$ cat config.mk
export PLATFORM = asap7
export DESIGN_NAME = fht_frame_sched_flat
export DESIGN_NICKNAME = d
export VERILOG_FILES = /design/src/rtl/fht_defines.sv /design/src/rtl/fht_frame_sched_if.sv /design/src/rtl/fht_bank_addr_gen.sv /design/src/rtl/fht_frame_sched.sv /design/src/flat_wrapper.sv
export SDC_FILE = /design/constraint.sdc
export NUM_CORES = 1
export LEC_CHECK = 0
export ABC_AREA = 1
export BUFFER_PORTS_ARGS = -buffer_cell BUFx2_ASAP7_75t_R
export CORE_AREA = 1 1 10.1 10.3
export CORNER = BC
export CTS_CLUSTER_SIZE = 28
export DETAILED_ROUTE_END_ITERATION = 6
export DIE_AREA = 0 0 11.1 11.3
export PLACE_DENSITY = 0.78
export SLEW_MARGIN = 20
export SYNTH_ARGS = -nofsm -noshare
export SYNTH_HDL_FRONTEND = slang
export SYNTH_SLANG_ARGS = --single-unit
$ cat constraint.sdc
# times in ps, capacitances in fF
create_clock -name iCLK -period 420 [get_ports iCLK]
set_input_delay 21 -clock iCLK [delete_from_list [all_inputs] [get_ports iCLK]]
set_output_delay 21 -clock iCLK [all_outputs]
set_load 0.5 [all_outputs]
$ cat src/rtl/fht_defines.sv
// ============================================================================
// Module      : fht_defines
// Description : Shared types and constants for the FHT frame scheduler:
//               the scheduler state enum, RAM port-owner select codes and
//               the WAIT_BUSY timeout length.
// Revision    : 1.0 - initial release
// ============================================================================
`default_nettype none

package fht_defines;

  typedef enum logic [2:0] {
    IDLE      = 3'd0,
    LOAD      = 3'd1,
    START     = 3'd2,
    WAIT_BUSY = 3'd3,
    RUN       = 3'd4,
    UNLOAD    = 3'd5
  } state_t;

  // RAM port owner codes driven on oSEL
  localparam logic [1:0] SEL_IDLE   = 2'd0;
  localparam logic [1:0] SEL_LOAD   = 2'd1;
  localparam logic [1:0] SEL_FHT    = 2'd2;
  localparam logic [1:0] SEL_UNLOAD = 2'd3;

  // Cycles fht_control gets to drop RDY after the start pulse
  localparam int WAIT_BUSY_MAX = 4;

endpackage

`default_nettype wire

$ cat src/rtl/fht_frame_sched_if.sv
// ============================================================================
// Module      : fht_frame_sched_if
// Description : Stream, fht_control handshake and RAM-port signals of the
//               frame scheduler. master = scheduler, slave = environment.
// Revision    : 1.0 - initial release
// ============================================================================
`default_nettype none

interface fht_frame_sched_if #(
  parameter int A_BIT = 8
);

  logic             iIN_VALID;
  logic             oIN_READY;
  logic             oSTART;
  logic             iFHT_RDY;
  logic [1:0]       oSEL;
  logic [1:0]       oBANK;
  logic [A_BIT-1:0] oADDR;
  logic             oWE;
  logic             oOUT_VALID;
  logic             iOUT_READY;
  logic             oBUSY;
  logic             oERR;

  modport master (
    input  iIN_VALID, iFHT_RDY, iOUT_READY,
    output oIN_READY, oSTART, oSEL, oBANK, oADDR, oWE, oOUT_VALID, oBUSY, oERR
  );

  modport slave (
    output iIN_VALID, iFHT_RDY, iOUT_READY,
    input  oIN_READY, oSTART, oSEL, oBANK, oADDR, oWE, oOUT_VALID, oBUSY, oERR
  );

endinterface

`default_nettype wire

$ cat src/rtl/fht_bank_addr_gen.sv
// ============================================================================
// Module      : fht_bank_addr_gen
// Description : Splits a frame sample index into a 4-way bank select (low
//               two bits) and an in-bank address (remaining bits), so that
//               sample k lands in bank k%4 at address k/4.
// Revision    : 1.0 - initial release
// ============================================================================
`default_nettype none

module fht_bank_addr_gen #(
  parameter int A_BIT = 8
) (
  input  logic [A_BIT+1:0] i_cnt,
  output logic [1:0]       o_bank,
  output logic [A_BIT-1:0] o_addr
);

  assign o_bank = i_cnt[1:0];
  assign o_addr = i_cnt[A_BIT+1:2];

endmodule

`default_nettype wire

$ cat src/rtl/fht_frame_sched.sv
// ============================================================================
// Module      : fht_frame_sched
// Description : Frame-level scheduler around fht_control and the 4-bank
//               sample RAM: loads N = 4*2^A_BIT samples, kicks the FHT,
//               watches its RDY handshake, then streams the results out.
// Revision    : 1.0 - initial release
// ============================================================================
`default_nettype none

module fht_frame_sched
  import fht_defines::*;
#(
  parameter int A_BIT  = 8,
  parameter int WD_BIT = 16
) (
  input  logic                  iCLK,
  input  logic                  iRESET,
  fht_frame_sched_if.master     bus
);

  localparam int c_CW = A_BIT + 2;
  // Index of the last sample in a frame (N-1) is the all-ones counter value
  localparam logic [c_CW-1:0] c_CNT_LAST = '1;

  state_t            r_state;
  state_t            w_next;
  logic [c_CW-1:0]   r_cnt;         // next sample index to write / read
  logic [c_CW-1:0]   r_held;        // index of the word currently on the read port
  logic              r_issue_done;  // last read address of the frame issued
  logic              r_valid;
  logic [WD_BIT-1:0] r_wd;          // WAIT_BUSY timeout / RUN watchdog
  logic              r_err;

  logic [1:0]        w_sel;
  logic              w_in_ready;
  logic              w_start;
  logic              w_we;
  logic              w_issue;
  logic [c_CW-1:0]   w_addr_src;
  logic [1:0]        w_bank;
  logic [A_BIT-1:0]  w_addr;

  // Next-state decode and per-state output strobes
  always_comb begin
    w_next     = r_state;
    w_sel      = SEL_IDLE;
    w_in_ready = 1'b0;
    w_start    = 1'b0;
    w_we       = 1'b0;
    w_issue    = 1'b0;
    w_addr_src = r_cnt;
    case (r_state)
      IDLE: begin
        if (!r_err) w_next = LOAD;
      end
      LOAD: begin
        w_sel      = SEL_LOAD;
        w_in_ready = 1'b1;
        w_we       = bus.iIN_VALID;
        if (bus.iIN_VALID && (r_cnt == c_CNT_LAST)) w_next = START;
      end
      START: begin
        w_sel   = SEL_FHT;
        w_start = 1'b1;
        w_next  = WAIT_BUSY;
      end
      WAIT_BUSY: begin
        w_sel = SEL_FHT;
        if (!bus.iFHT_RDY)                               w_next = RUN;
        else if (r_wd == WD_BIT'(WAIT_BUSY_MAX - 1))     w_next = IDLE;
      end
      RUN: begin
        w_sel = SEL_FHT;
        if (bus.iFHT_RDY) w_next = UNLOAD;
        else if (&r_wd)   w_next = IDLE;
      end
      UNLOAD: begin
        w_sel   = SEL_UNLOAD;
        w_issue = !r_issue_done && (!r_valid || bus.iOUT_READY);
        // While stalled the read port keeps re-reading the pending word
        w_addr_src = w_issue ? r_cnt : r_held;
        if (r_valid && bus.iOUT_READY && r_issue_done) w_next = IDLE;
      end
      default: w_next = IDLE;
    endcase
  end

  // State, counters, watchdog, sticky error and output-valid registers
  always_ff @(posedge iCLK) begin
    if (!iRESET) begin
      r_state      <= IDLE;
      r_cnt        <= '0;
      r_held       <= '0;
      r_issue_done <= 1'b0;
      r_valid      <= 1'b0;
      r_wd         <= '0;
      r_err        <= 1'b0;
    end else begin
      r_state <= w_next;

      if ((r_state == WAIT_BUSY) || (r_state == RUN)) begin
        r_wd <= (w_next != r_state) ? '0 : r_wd + WD_BIT'(1);
        if (w_next == IDLE) r_err <= 1'b1;
      end else begin
        r_wd <= '0;
      end

      if ((r_state == LOAD) && bus.iIN_VALID) begin
        r_cnt <= (r_cnt == c_CNT_LAST) ? '0 : r_cnt + c_CW'(1);
      end

      if (r_state == UNLOAD) begin
        if (w_issue) begin
          r_held <= r_cnt;
          if (r_cnt == c_CNT_LAST) begin
            r_cnt        <= '0;
            r_issue_done <= 1'b1;
          end else begin
            r_cnt <= r_cnt + c_CW'(1);
          end
        end
        if (!r_valid || bus.iOUT_READY) r_valid <= w_issue;
        if (w_next == IDLE) begin
          r_held       <= '0;
          r_issue_done <= 1'b0;
          r_valid      <= 1'b0;
        end
      end
    end
  end

  fht_bank_addr_gen #(
    .A_BIT (A_BIT)
  ) u_addr_gen (
    .i_cnt  (w_addr_src),
    .o_bank (w_bank),
    .o_addr (w_addr)
  );

  assign bus.oIN_READY  = w_in_ready;
  assign bus.oSTART     = w_start;
  assign bus.oSEL       = w_sel;
  assign bus.oBANK      = w_bank;
  assign bus.oADDR      = w_addr;
  assign bus.oWE        = w_we;
  assign bus.oOUT_VALID = r_valid;
  assign bus.oBUSY      = (r_state != IDLE);
  assign bus.oERR       = r_err;

endmodule

`default_nettype wire

$ cat src/flat_wrapper.sv
// flat-port wrapper written by rule: the top's interface ports become plain ports
module fht_frame_sched_flat import fht_defines::*;
#(
  parameter int A_BIT  = 8,
  parameter int WD_BIT = 16
)
  (iCLK, iRESET, bus_iIN_VALID, bus_iFHT_RDY, bus_iOUT_READY, bus_oIN_READY, bus_oSTART, bus_oSEL, bus_oBANK, bus_oADDR, bus_oWE, bus_oOUT_VALID, bus_oBUSY, bus_oERR);
  fht_frame_sched_if #(.A_BIT(A_BIT)) bus_i ();
  input  logic iCLK;
  input  logic iRESET;
  input wire logic [$bits(bus_i.iIN_VALID)-1:0] bus_iIN_VALID;
  input wire logic [$bits(bus_i.iFHT_RDY)-1:0] bus_iFHT_RDY;
  input wire logic [$bits(bus_i.iOUT_READY)-1:0] bus_iOUT_READY;
  output wire logic [$bits(bus_i.oIN_READY)-1:0] bus_oIN_READY;
  output wire logic [$bits(bus_i.oSTART)-1:0] bus_oSTART;
  output wire logic [$bits(bus_i.oSEL)-1:0] bus_oSEL;
  output wire logic [$bits(bus_i.oBANK)-1:0] bus_oBANK;
  output wire logic [$bits(bus_i.oADDR)-1:0] bus_oADDR;
  output wire logic [$bits(bus_i.oWE)-1:0] bus_oWE;
  output wire logic [$bits(bus_i.oOUT_VALID)-1:0] bus_oOUT_VALID;
  output wire logic [$bits(bus_i.oBUSY)-1:0] bus_oBUSY;
  output wire logic [$bits(bus_i.oERR)-1:0] bus_oERR;
  assign bus_i.iIN_VALID = bus_iIN_VALID;
  assign bus_i.iFHT_RDY = bus_iFHT_RDY;
  assign bus_i.iOUT_READY = bus_iOUT_READY;
  assign bus_oIN_READY = bus_i.oIN_READY;
  assign bus_oSTART = bus_i.oSTART;
  assign bus_oSEL = bus_i.oSEL;
  assign bus_oBANK = bus_i.oBANK;
  assign bus_oADDR = bus_i.oADDR;
  assign bus_oWE = bus_i.oWE;
  assign bus_oOUT_VALID = bus_i.oOUT_VALID;
  assign bus_oBUSY = bus_i.oBUSY;
  assign bus_oERR = bus_i.oERR;
  fht_frame_sched #(.A_BIT(A_BIT), .WD_BIT(WD_BIT)) u_core (.iCLK(iCLK), .iRESET(iRESET), .bus(bus_i));
endmodule
==> flow_summary.yaml, run 1 <==
timing:
  slew_viol_final: 0
  slew-limit-headroom: 0.5217
  rsz0062_at_grt: "no"
  fin_ws_ps: 143.0
  tns_ps: 0
  setup_violations: 0
  worst_pin_slew_ps: 153.1
  clock.fmax_mhz: 3610
  skew_ps: 5.856
  hold_violations: 0
  fin_crit_sh: 0.6595
  min_period_ps: 277.0
clock_network:
  cts_setup_buffers: 0
  clock-root-buffer: "BUFx2"
  htree_levels: 2
  cts_hold_repair.buffers: 0
  clock_latency_ps: 41
  post_cts_resized: 0
  cts.sinks: 42
  numCtsBuffers: 5
  clk_pin_slew_ps: 32
  cts_tree: "done"
  ctsLongestPathBuffers: 2
global_routing:
  track_usage: 0.05700
  overflow: 0
  grt_max_degree: 21
  grt_pass1_vias: 2196
  grt_first_pass_wirelength_um: 945
cells_and_area:
  final_cell_mix: "INVx1 (44), DFFHQNx1 (42), NOR2x1 (40), NAND2x1 (39), BUFx2 (28)"
  drive_gt1_frac: 0.2462
  n_antenna_cell: 0
  final_common_cell: "INVx1"
  fillers: 418
  nNetsFinal: 329
  fin_area_um2: 42.78
  synthToLayoutAreaGrowth_pct: 7.236
power_and_ir_drop:
  internal_power_mw: 0.1934
  p_clk_frac: 0.349
  fin_total_pwr_mw: 0.2549
  pwr-share-comb: 0.057
  powerDensity_mw_per_mm2: 5960
  irDropWorstVdd_mv: 1.716
  pwr-share-seq: 0.594
  p_leak_nw: 24.66
  p_sw_frac: 0.2412
  switchingPower_mw: 0.06149
yosys:
  yosys-top-cells-area: "DFFHQNx1 (31%), NOR2x1 (8.8%), NAND2x1 (8.6%), NOR3x2 (8.0%), NAND3x1 (6.0%)"
  yosysUniqueCellTypes: 30
  synth_area_leader_cell: "DFFHQNx1"
  synthesis.area_per_instance_um2: 0.1304
  syn_nets: 311
  ys_seq_area_frac: 0.3070
  postSynthCellCount: 306
  ys_ff_latch: 42
  synth_top_area_frac: 0.3070
  syn_area_um2: 39.89
  yosys_warnings: 1
drt:
  routed-via-count: 2289
  via_per_inst: 5.824
  drt_iter0_drc: 61
  routed_wirelength_um: 553
  antenna_left: 0
  wl_per_cell_um: 1.407
  drc_errors: 0
  drt_pass1_iterations: 5
min_path:
  worstHoldPathCells: 2
  hp-class: "input port to flip-flop"
worst_setup_path:
  worstPathMaxFanout: 13
  crit_end: "u_core.r_wd[9]$_SDFF_PP0_"
  rr_startpoint: "u_core.r_state[2]$_SDFF_PN0_"
  worstSetupPathType: "flip-flop to flip-flop"
  crit_arrival_ps: 314
  start_kind: "flip-flop"
  cp_cell_sequence: "INVx2 > NOR2x1 > AND3x1 > OAI21x1 > NAND2x1 > NOR2x1 > OAI21x1 > BUFx3 > NOR3x1"
  slowest_stage: "DFFHQNx1"
  slowest_delay_ps: 65
  cp.required_ps: 457
  crit_start: "u_core.r_state[2]$_SDFF_PN0_"
  ff2ff_setup_slack_ps: 143
  worst_setup_path_end_kind: "flip-flop"
  r2r_end: "u_core.r_wd[9]$_SDFF_PP0_"
  r2r_cells: 9
place:
  dp_hpwl_um: 427.9
  dpl_cell_area_um2: 42.01
  gp_congestion: 0.5261
  numPortBuffers: 22
  pre_cts_slack_ps: 145.8
die:
  die_y_um: 11.30
  core_area_um2: 83.28
  die_w_um: 11.10
  io_pins: 23
  dieArea_um2: 125.4
  initial_core_util: 0.4790
  rows: 34
run:
  drv_cap: 0
status:
  status: "finished, final reports clean"
## power groups by stage
stage	Clock [mW]	Sequential [mW]	Combinational (mW)
5_1_grt	0.0944	0.152	0.0152
3_5_place_dp	0	0.158	0.0145
6_report	0.0890	0.151	0.0144
3_3_place_gp	0	0.158	0.0145
4_1_cts	0.0913	0.151	0.0145
2_1_floorplan	0	0.157	0.0108
## cells in the mapped netlist, drive strengths merged
| master | number |
|---|---|
| AO21 | 17 |
| AND4 | 1 |
| OR4 | 3 |
| NOR2 | 41 |
| OAI21 | 5 |
| DFFHQN | 42 |
| BUF | 12 |
| XNOR2 | 3 |
| NOR3 | 20 |
| AND3 | 15 |
| AOI21 | 15 |
| NAND2 | 39 |
| AOI211 | 1 |
| OA211 | 1 |
| INV | 51 |
| XOR2 | 11 |
| NAND3 | 15 |
| AND2 | 4 |
| OA21 | 8 |
| OR2 | 2 |
## flip-flops by register name, indices dropped and copies added (netlist names)
signal and flops:
u_core.r_wd 16, u_core.r_cnt 10, u_core.r_held 10, u_core.r_state 3, u_core.bus.oERR 1, u_core.bus.oOUT_VALID 1
u_core.r_issue_done 1
## how the worst min path moves through the flow
stage                              endpoint  slack [ps]                        from
3_5_place_dp     u_core.r_cnt[3]$_SDFF_PN0_          48  u_core.r_cnt[3]$_SDFF_PN0_
5_1_grt        u_core.bus.oERR$_SDFFE_PN0P_           2                      iRESET
3_3_place_gp     u_core.r_cnt[3]$_SDFF_PN0_          48  u_core.r_cnt[3]$_SDFF_PN0_
4_1_cts        u_core.bus.oERR$_SDFFE_PN0P_           3                      iRESET
6_report       u_core.bus.oERR$_SDFFE_PN0P_           3                      iRESET
2_1_floorplan  u_core.r_state[1]$_SDFF_PN0_          36                bus_iFHT_RDY
## kinds of logic (layout without fill, tap and decap cells)
family                 Yosys count  after routing  share of synthesized area
AO/OA/AOI/OAI                   47             47                     0.1235
AND/OR/NAND/NOR                140            140                     0.4145
XOR/XNOR                        14             14                    0.05629
buffers and inverters           63             82                    0.09868
flip-flops                      42             42                     0.3070
## metal layers
metal	wire length, µm	global-route usage	vias up
M1	-	-	986
M2	238	0.1315	1203
M3	266	0.1145	84
M4	36	0.01711	16
M5	12	0.01365	0
M6	0	0	0
M7	0	0	-
## metrics by stage
stage / hold WS [ps] / cells / util
global placement: 47.57 / 385 / 0.5044
global route: 1.624 / 393 / 0.5137
CTS: 2.615 / 393 / 0.5137
floorplan: 36.47 / 306 / -
detailed placement: 48.21 / 385 / 0.5044
finish: 2.792 / 393 / 0.5137
## critical path: cells and delay by family, from the launching register on
family | cells | cell delay, ps
DFF | 1 | 65
and+or+nand+nor | 5 | 84
buffers and inverters | 2 | 67
AOI/OAI and AO/OA | 2 | 48
## final cells by class
type	instances	area, µm²	area share
multi-input cells	201	23.71	0.5542
repair buffers	23	1.691	0.03954
clock buffers	7	0.6707	0.01568
flip-flops and latches	42	12.25	0.2863
inverters	51	2.377	0.05556
clock inverters	1	0.1021	0.002386
well taps	68	1.983	0.04635
Power figures use the tool's default switching activity.
==> run 2: changes to the inputs <==
==> constraint.sdc (replaced) <==
# times in ps, capacitances in fF
create_clock -name iCLK -period 270 [get_ports iCLK]
set_input_delay 13.5 -clock iCLK [delete_from_list [all_inputs] [get_ports iCLK]]
set_output_delay 13.5 -clock iCLK [all_outputs]
set_load 0.5 [all_outputs]
==> flow_summary.yaml, run 2 (synthesis results as in run 1) <==
timing:
  fin_crit_sh: 0.9207
  slew-limit-headroom: 0.7032
  min_period_ps: 248.6
  skew_ps: 4.869
  slew_viol_final: 0
  rsz0062_at_grt: "no"
  clock.fmax_mhz: 4023
  tns_ps: 0
  worst_pin_slew_ps: 94.98
  setup_violations: 0
  hold_violations: 0
die:
  dieArea_um2: 125.4
  core_area_um2: 83.28
  die_y_um: 11.30
  io_pins: 23
  rows: 34
  die_w_um: 11.10
  initial_core_util: 0.4790
worst_setup_path:
  worstPathMaxFanout: 14
  cp_cell_sequence: "INVx2 > NAND3x1 > INVx1 > AND2x4 > NOR2x1 > NOR2x1 > INVx2 > NOR2x1 > AOI21x1 > OA21x2"
  worst_setup_path_end_kind: "flip-flop"
  cp.required_ps: 301
  ff2ff_setup_slack_ps: 21
  crit_arrival_ps: 280
  worstSetupPathType: "flip-flop to flip-flop"
  slowest_stage: "DFFHQNx1"
  crit_top_cell: "NOR2x1"
  start_kind: "flip-flop"
  slowest_delay_ps: 56
  cp_num_buf_inv: 3
  cp_top_family: "simple AND/OR/NAND/NOR gates"
power_and_ir_drop:
  p_leak_nw: 25.91
  powerDensity_mw_per_mm2: 10240
  fin_total_pwr_mw: 0.4480
  irDropWorstVdd_mv: 2.677
clock_network:
  clk_pin_slew_ps: 28
  numCtsBuffers: 5
  cts_hold_repair.buffers: 2
  post_cts_resized: 0
  cts.sinks: 42
  cts_setup_buffers: 0
  ctsLongestPathBuffers: 2
  clock-root-buffer: "BUFx2"
  cts_tree: "done"
  htree_levels: 2
  clock_latency_ps: 41
drt:
  drt_pass1_iterations: 2
  drc_errors: 0
  drt_iter0_drc: 29
  routed-via-count: 2344
  routed_wirelength_um: 567
  wl_per_cell_um: 1.421
  via_per_inst: 5.875
  antenna_left: 0
cells_and_area:
  multi_input_area_um2: 23.71
  largest_register_ffs: 16
  n_antenna_cell: 0
  fillers: 417
  nNetsFinal: 335
  final_cell_mix: "INVx1 (44), DFFHQNx1 (42), NOR2x1 (40), NAND2x1 (39), BUFx2 (29)"
  reg.largest.list: "u_core.r_wd: 16 flops, u_core.r_cnt: 10 flops, u_core.r_held: 10 flops"
  synthToLayoutAreaGrowth_pct: 9.722
  final_common_cell: "INVx1"
  regMostFlops: "u_core.r_wd"
  seqCellArea_um2: 12.25
  drive_gt1_frac: 0.2598
place:
  numPortBuffers: 22
  gp_congestion: 0.5393
  dp_hpwl_um: 437.3
global_routing:
  grt_pass1_vias: 2325
  grt_max_degree: 21
  overflow: 0
  track_usage: 0.05957
  grt_first_pass_wirelength_um: 986
status:
  status: "finished, final reports clean"
run:
  drv_cap: 0
min_path:
  hp-class: "input port to flip-flop"
[run 2: area by class of cell]
type / count / share of cell area
clock buffer: 8 / 0.02632
inverter: 51 / 0.05430
sequential: 42 / 0.2798
multi-input combinational: 201 / 0.5416
timing repair buffer: 29 / 0.05263
tap: 68 / 0.04530
[run 2: final timing paths]
check / startpoint / end / cells past startpoint
setup reg to reg: u_core.r_state[0]$_SDFF_PN0_ / u_core.r_cnt[6]$_SDFF_PN0_ / 10
hold reg to reg: u_core.r_cnt[3]$_SDFF_PN0_ / u_core.r_cnt[3]$_SDFF_PN0_ / 2
hold / removal: bus_iIN_VALID / u_core.r_state[0]$_SDFF_PN0_ / 4
setup / recovery: u_core.r_state[0]$_SDFF_PN0_ / u_core.r_cnt[6]$_SDFF_PN0_ / 10
[run 2: routing by layer]
| metal | global-route usage | routed length [µm] |
|---|---|---|
| M2 | 0.1276 | 234 |
| M3 | 0.1248 | 277 |
| M4 | 0.01808 | 35 |
| M5 | 0.01843 | 19 |
| M6 | 0 | 0 |
| M7 | 0 | 0 |
[run 2: power by group]
part	switching [mW]	total (mW)	internal, mW	leakage [nW]
Clock	0.0807	0.189	0.108	0.989
Sequential	0.00149	0.236	0.234	6.92
Combinational	0.0141	0.0234	0.00928	18.0
[run 2: tightest hold or removal path: stages]
cell	delay (ps)
BUFx2	13
AOI21x1	10
NOR2x1	11
NOR2x1	8
[run 2: through the flow]
stage / hold WS [ps] / instances / instance area (µm²) / setup WS, ps / util
after floorplan: 28.97 / 306 / 39.89 / 53.06 / -
after global placement: 41.63 / 389 / 42.47 / 30.33 / 0.5100
after detailed placement: 42.00 / 389 / 42.47 / 23.22 / 0.5100
after CTS: 1.598 / 399 / 43.77 / 21.93 / 0.5256
after global routing: 1.163 / 399 / 43.77 / 11.67 / 0.5256
final: 3.300 / 399 / 43.77 / 21.40 / 0.5256
==> run 3: changes to the inputs <==
--- a/config.mk
+++ b/config.mk
@@ -13,6 +13,7 @@
 export DETAILED_ROUTE_END_ITERATION = 6
 export DIE_AREA = 0 0 11.1 11.3
 export PLACE_DENSITY = 0.78
+export REMOVE_ABC_BUFFERS = 1
 export SLEW_MARGIN = 20
 export SYNTH_ARGS = -nofsm -noshare
 export SYNTH_HDL_FRONTEND = slang
==> flow_summary.yaml, run 3 (synthesis results as in run 1) <==
die:
  dieArea_um2: 125.4
  die_y_um: 11.30
  core_area_um2: 83.28
  io_pins: 23
  rows: 34
  initial_core_util: 0.4790
  die_w_um: 11.10
worst_setup_path:
  start_kind: "flip-flop"
  worstSetupPathType: "flip-flop to output pin"
  worstPathMaxFanout: 20
  cp.required_ps: 257
  crit_arrival_ps: 238
  worst_setup_path_end_kind: "output pin"
power_and_ir_drop:
  irDropWorstVdd_mv: 2.261
  p_leak_nw: 25.71
  powerDensity_mw_per_mm2: 8737
drt:
  drt_iter0_drc: 32
  routed_wirelength_um: 593
  drc_errors: 0
  drt_pass1_iterations: 2
  antenna_left: 0
  wl_per_cell_um: 1.479
  via_per_inst: 5.930
  routed-via-count: 2378
clock_network:
  clock-root-buffer: "BUFx2"
  clk_pin_slew_ps: 31
  ctsLongestPathBuffers: 2
  clock_latency_ps: 42
  cts_setup_buffers: 0
  numCtsBuffers: 5
  cts.sinks: 42
  htree_levels: 2
  cts_tree: "done"
global_routing:
  grt_max_degree: 21
  grt_pass1_vias: 2397
  grt_first_pass_wirelength_mm: 1.032
  track_usage: 0.06253
  overflow: 0
cells_and_area:
  final_common_cell: "INVx1"
  fin_util: 0.5219
  regMostFlops: "u_core.r_wd"
  n_antenna_cell: 0
  drive_gt1_frac: 0.2643
  largest_register_ffs: 16
  synthToLayoutAreaGrowth_pct: 8.954
  final_cell_mix: "INVx1 (44), DFFHQNx1 (42), NOR2x1 (40), NAND2x1 (39), BUFx2 (29)"
  nNetsFinal: 337
  reg.largest.list: "u_core.r_wd: 16 flops, u_core.r_cnt: 10 flops, u_core.r_held: 10 flops"
timing:
  skew_ps: 4.383
  slew_viol_final: 0
  setup_violations: 0
  worst_pin_slew_ps: 98.15
  fin_ws_ps: 18.06
  min_period_ps: 251.9
  fin_crit_sh: 0.9331
  rsz0062_at_grt: "no"
  slew-limit-headroom: 0.6933
  hold_violations: 0
  clock.fmax_mhz: 3969
place:
  dp_hpwl_um: 464.5
  pre_cts_slack_ps: 23.57
  gp_congestion: 0.5327
  numPortBuffers: 22
status:
  status: "finished, final reports clean"
run:
  drv_cap: 0
min_path:
  hp-class: "input port to flip-flop"
-- run 3: cell count changes in the layout (fill, tap and decap cells not counted) --
| cell | change |
|---|---|
| BUFx6f | +1 |
| INVx3 | +2 |
| BUFx24 | -1 |
| BUFx3 | +1 |
| BUFx12 | -1 |
| BUFx4f | -1 |
| INVx5 | +1 |
-- run 3: layout make-up --
class | count | area (µm²)
clock buffer | 5 | 0.3645
inverter | 51 | 2.377
tap | 68 | 1.983
fill | 413 | 39.82
multi-input combinational | 201 | 23.71
sequential | 42 | 12.25
timing repair buffer | 31 | 2.537
clock inverter | 3 | 0.2479
-- run 3: worst paths after layout --
path	startpoint	end	slack (ps)	cells after the start
min reg2reg	u_core.r_cnt[3]$_SDFF_PN0_	u_core.r_cnt[3]$_SDFF_PN0_	49	2
max reg2reg	u_core.r_state[1]$_SDFF_PN0_	u_core.r_wd[8]$_SDFF_PP0_	21	11
max	u_core.r_state[1]$_SDFF_PN0_	bus_oBANK[0]	18	5
min	bus_iIN_VALID	u_core.r_state[0]$_SDFF_PN0_	0.3	4
-- run 3: repair_timing --
item | CTS | global route
gates resized for setup | 0 | 0
hold buffers | 1 | 1
hold endpoints to repair | 7 | 1
-- run 3: per-layer routing --
| layer | GRT usage | wire (µm) | vias up |
|---|---|---|---|
| M1 | - | - | 1003 |
| M4 | 0.01582 | 22 | 24 |
| M3 | 0.1404 | 315 | 64 |
| M6 | 0 | 0 | 0 |
| M5 | 0.01263 | 16 | 0 |
| M2 | 0.1316 | 239 | 1287 |
| M7 | 0 | 0 | - |
-- run 3: power by group --
group          switching, mW  leakage [nW]  internal (mW)
registers           0.000930          6.92          0.234
logic                 0.0149          18.4        0.00985
clock network         0.0868         0.397         0.0330
-- run 3: critical path, cell delays in order, from the launching register on --
cell and delay [ps]:
DFFHQNx1 66, NAND3x1 35, OR2x2 43, NOR2x1 14, AO21x1 18, BUFx2 13
-- run 3: metrics by stage --
| stage | hold WS (ps) | instances | power (mW) | TNS, ps | instance area, µm² |
|---|---|---|---|---|---|
| after floorplan | 13.50 | 294 | 0.2605 | -363.4 | 38.33 |
| after global placement | 40.58 | 391 | 0.2686 | 0 | 42.70 |
| after detailed placement | 41.00 | 391 | 0.2687 | 0 | 42.70 |
| after CTS | 0.1192 | 400 | 0.3797 | 0 | 43.39 |
| after global routing | 0.8915 | 401 | 0.3877 | 0 | 43.46 |
| final | 0.3107 | 401 | 0.3797 | 0 | 43.46 |
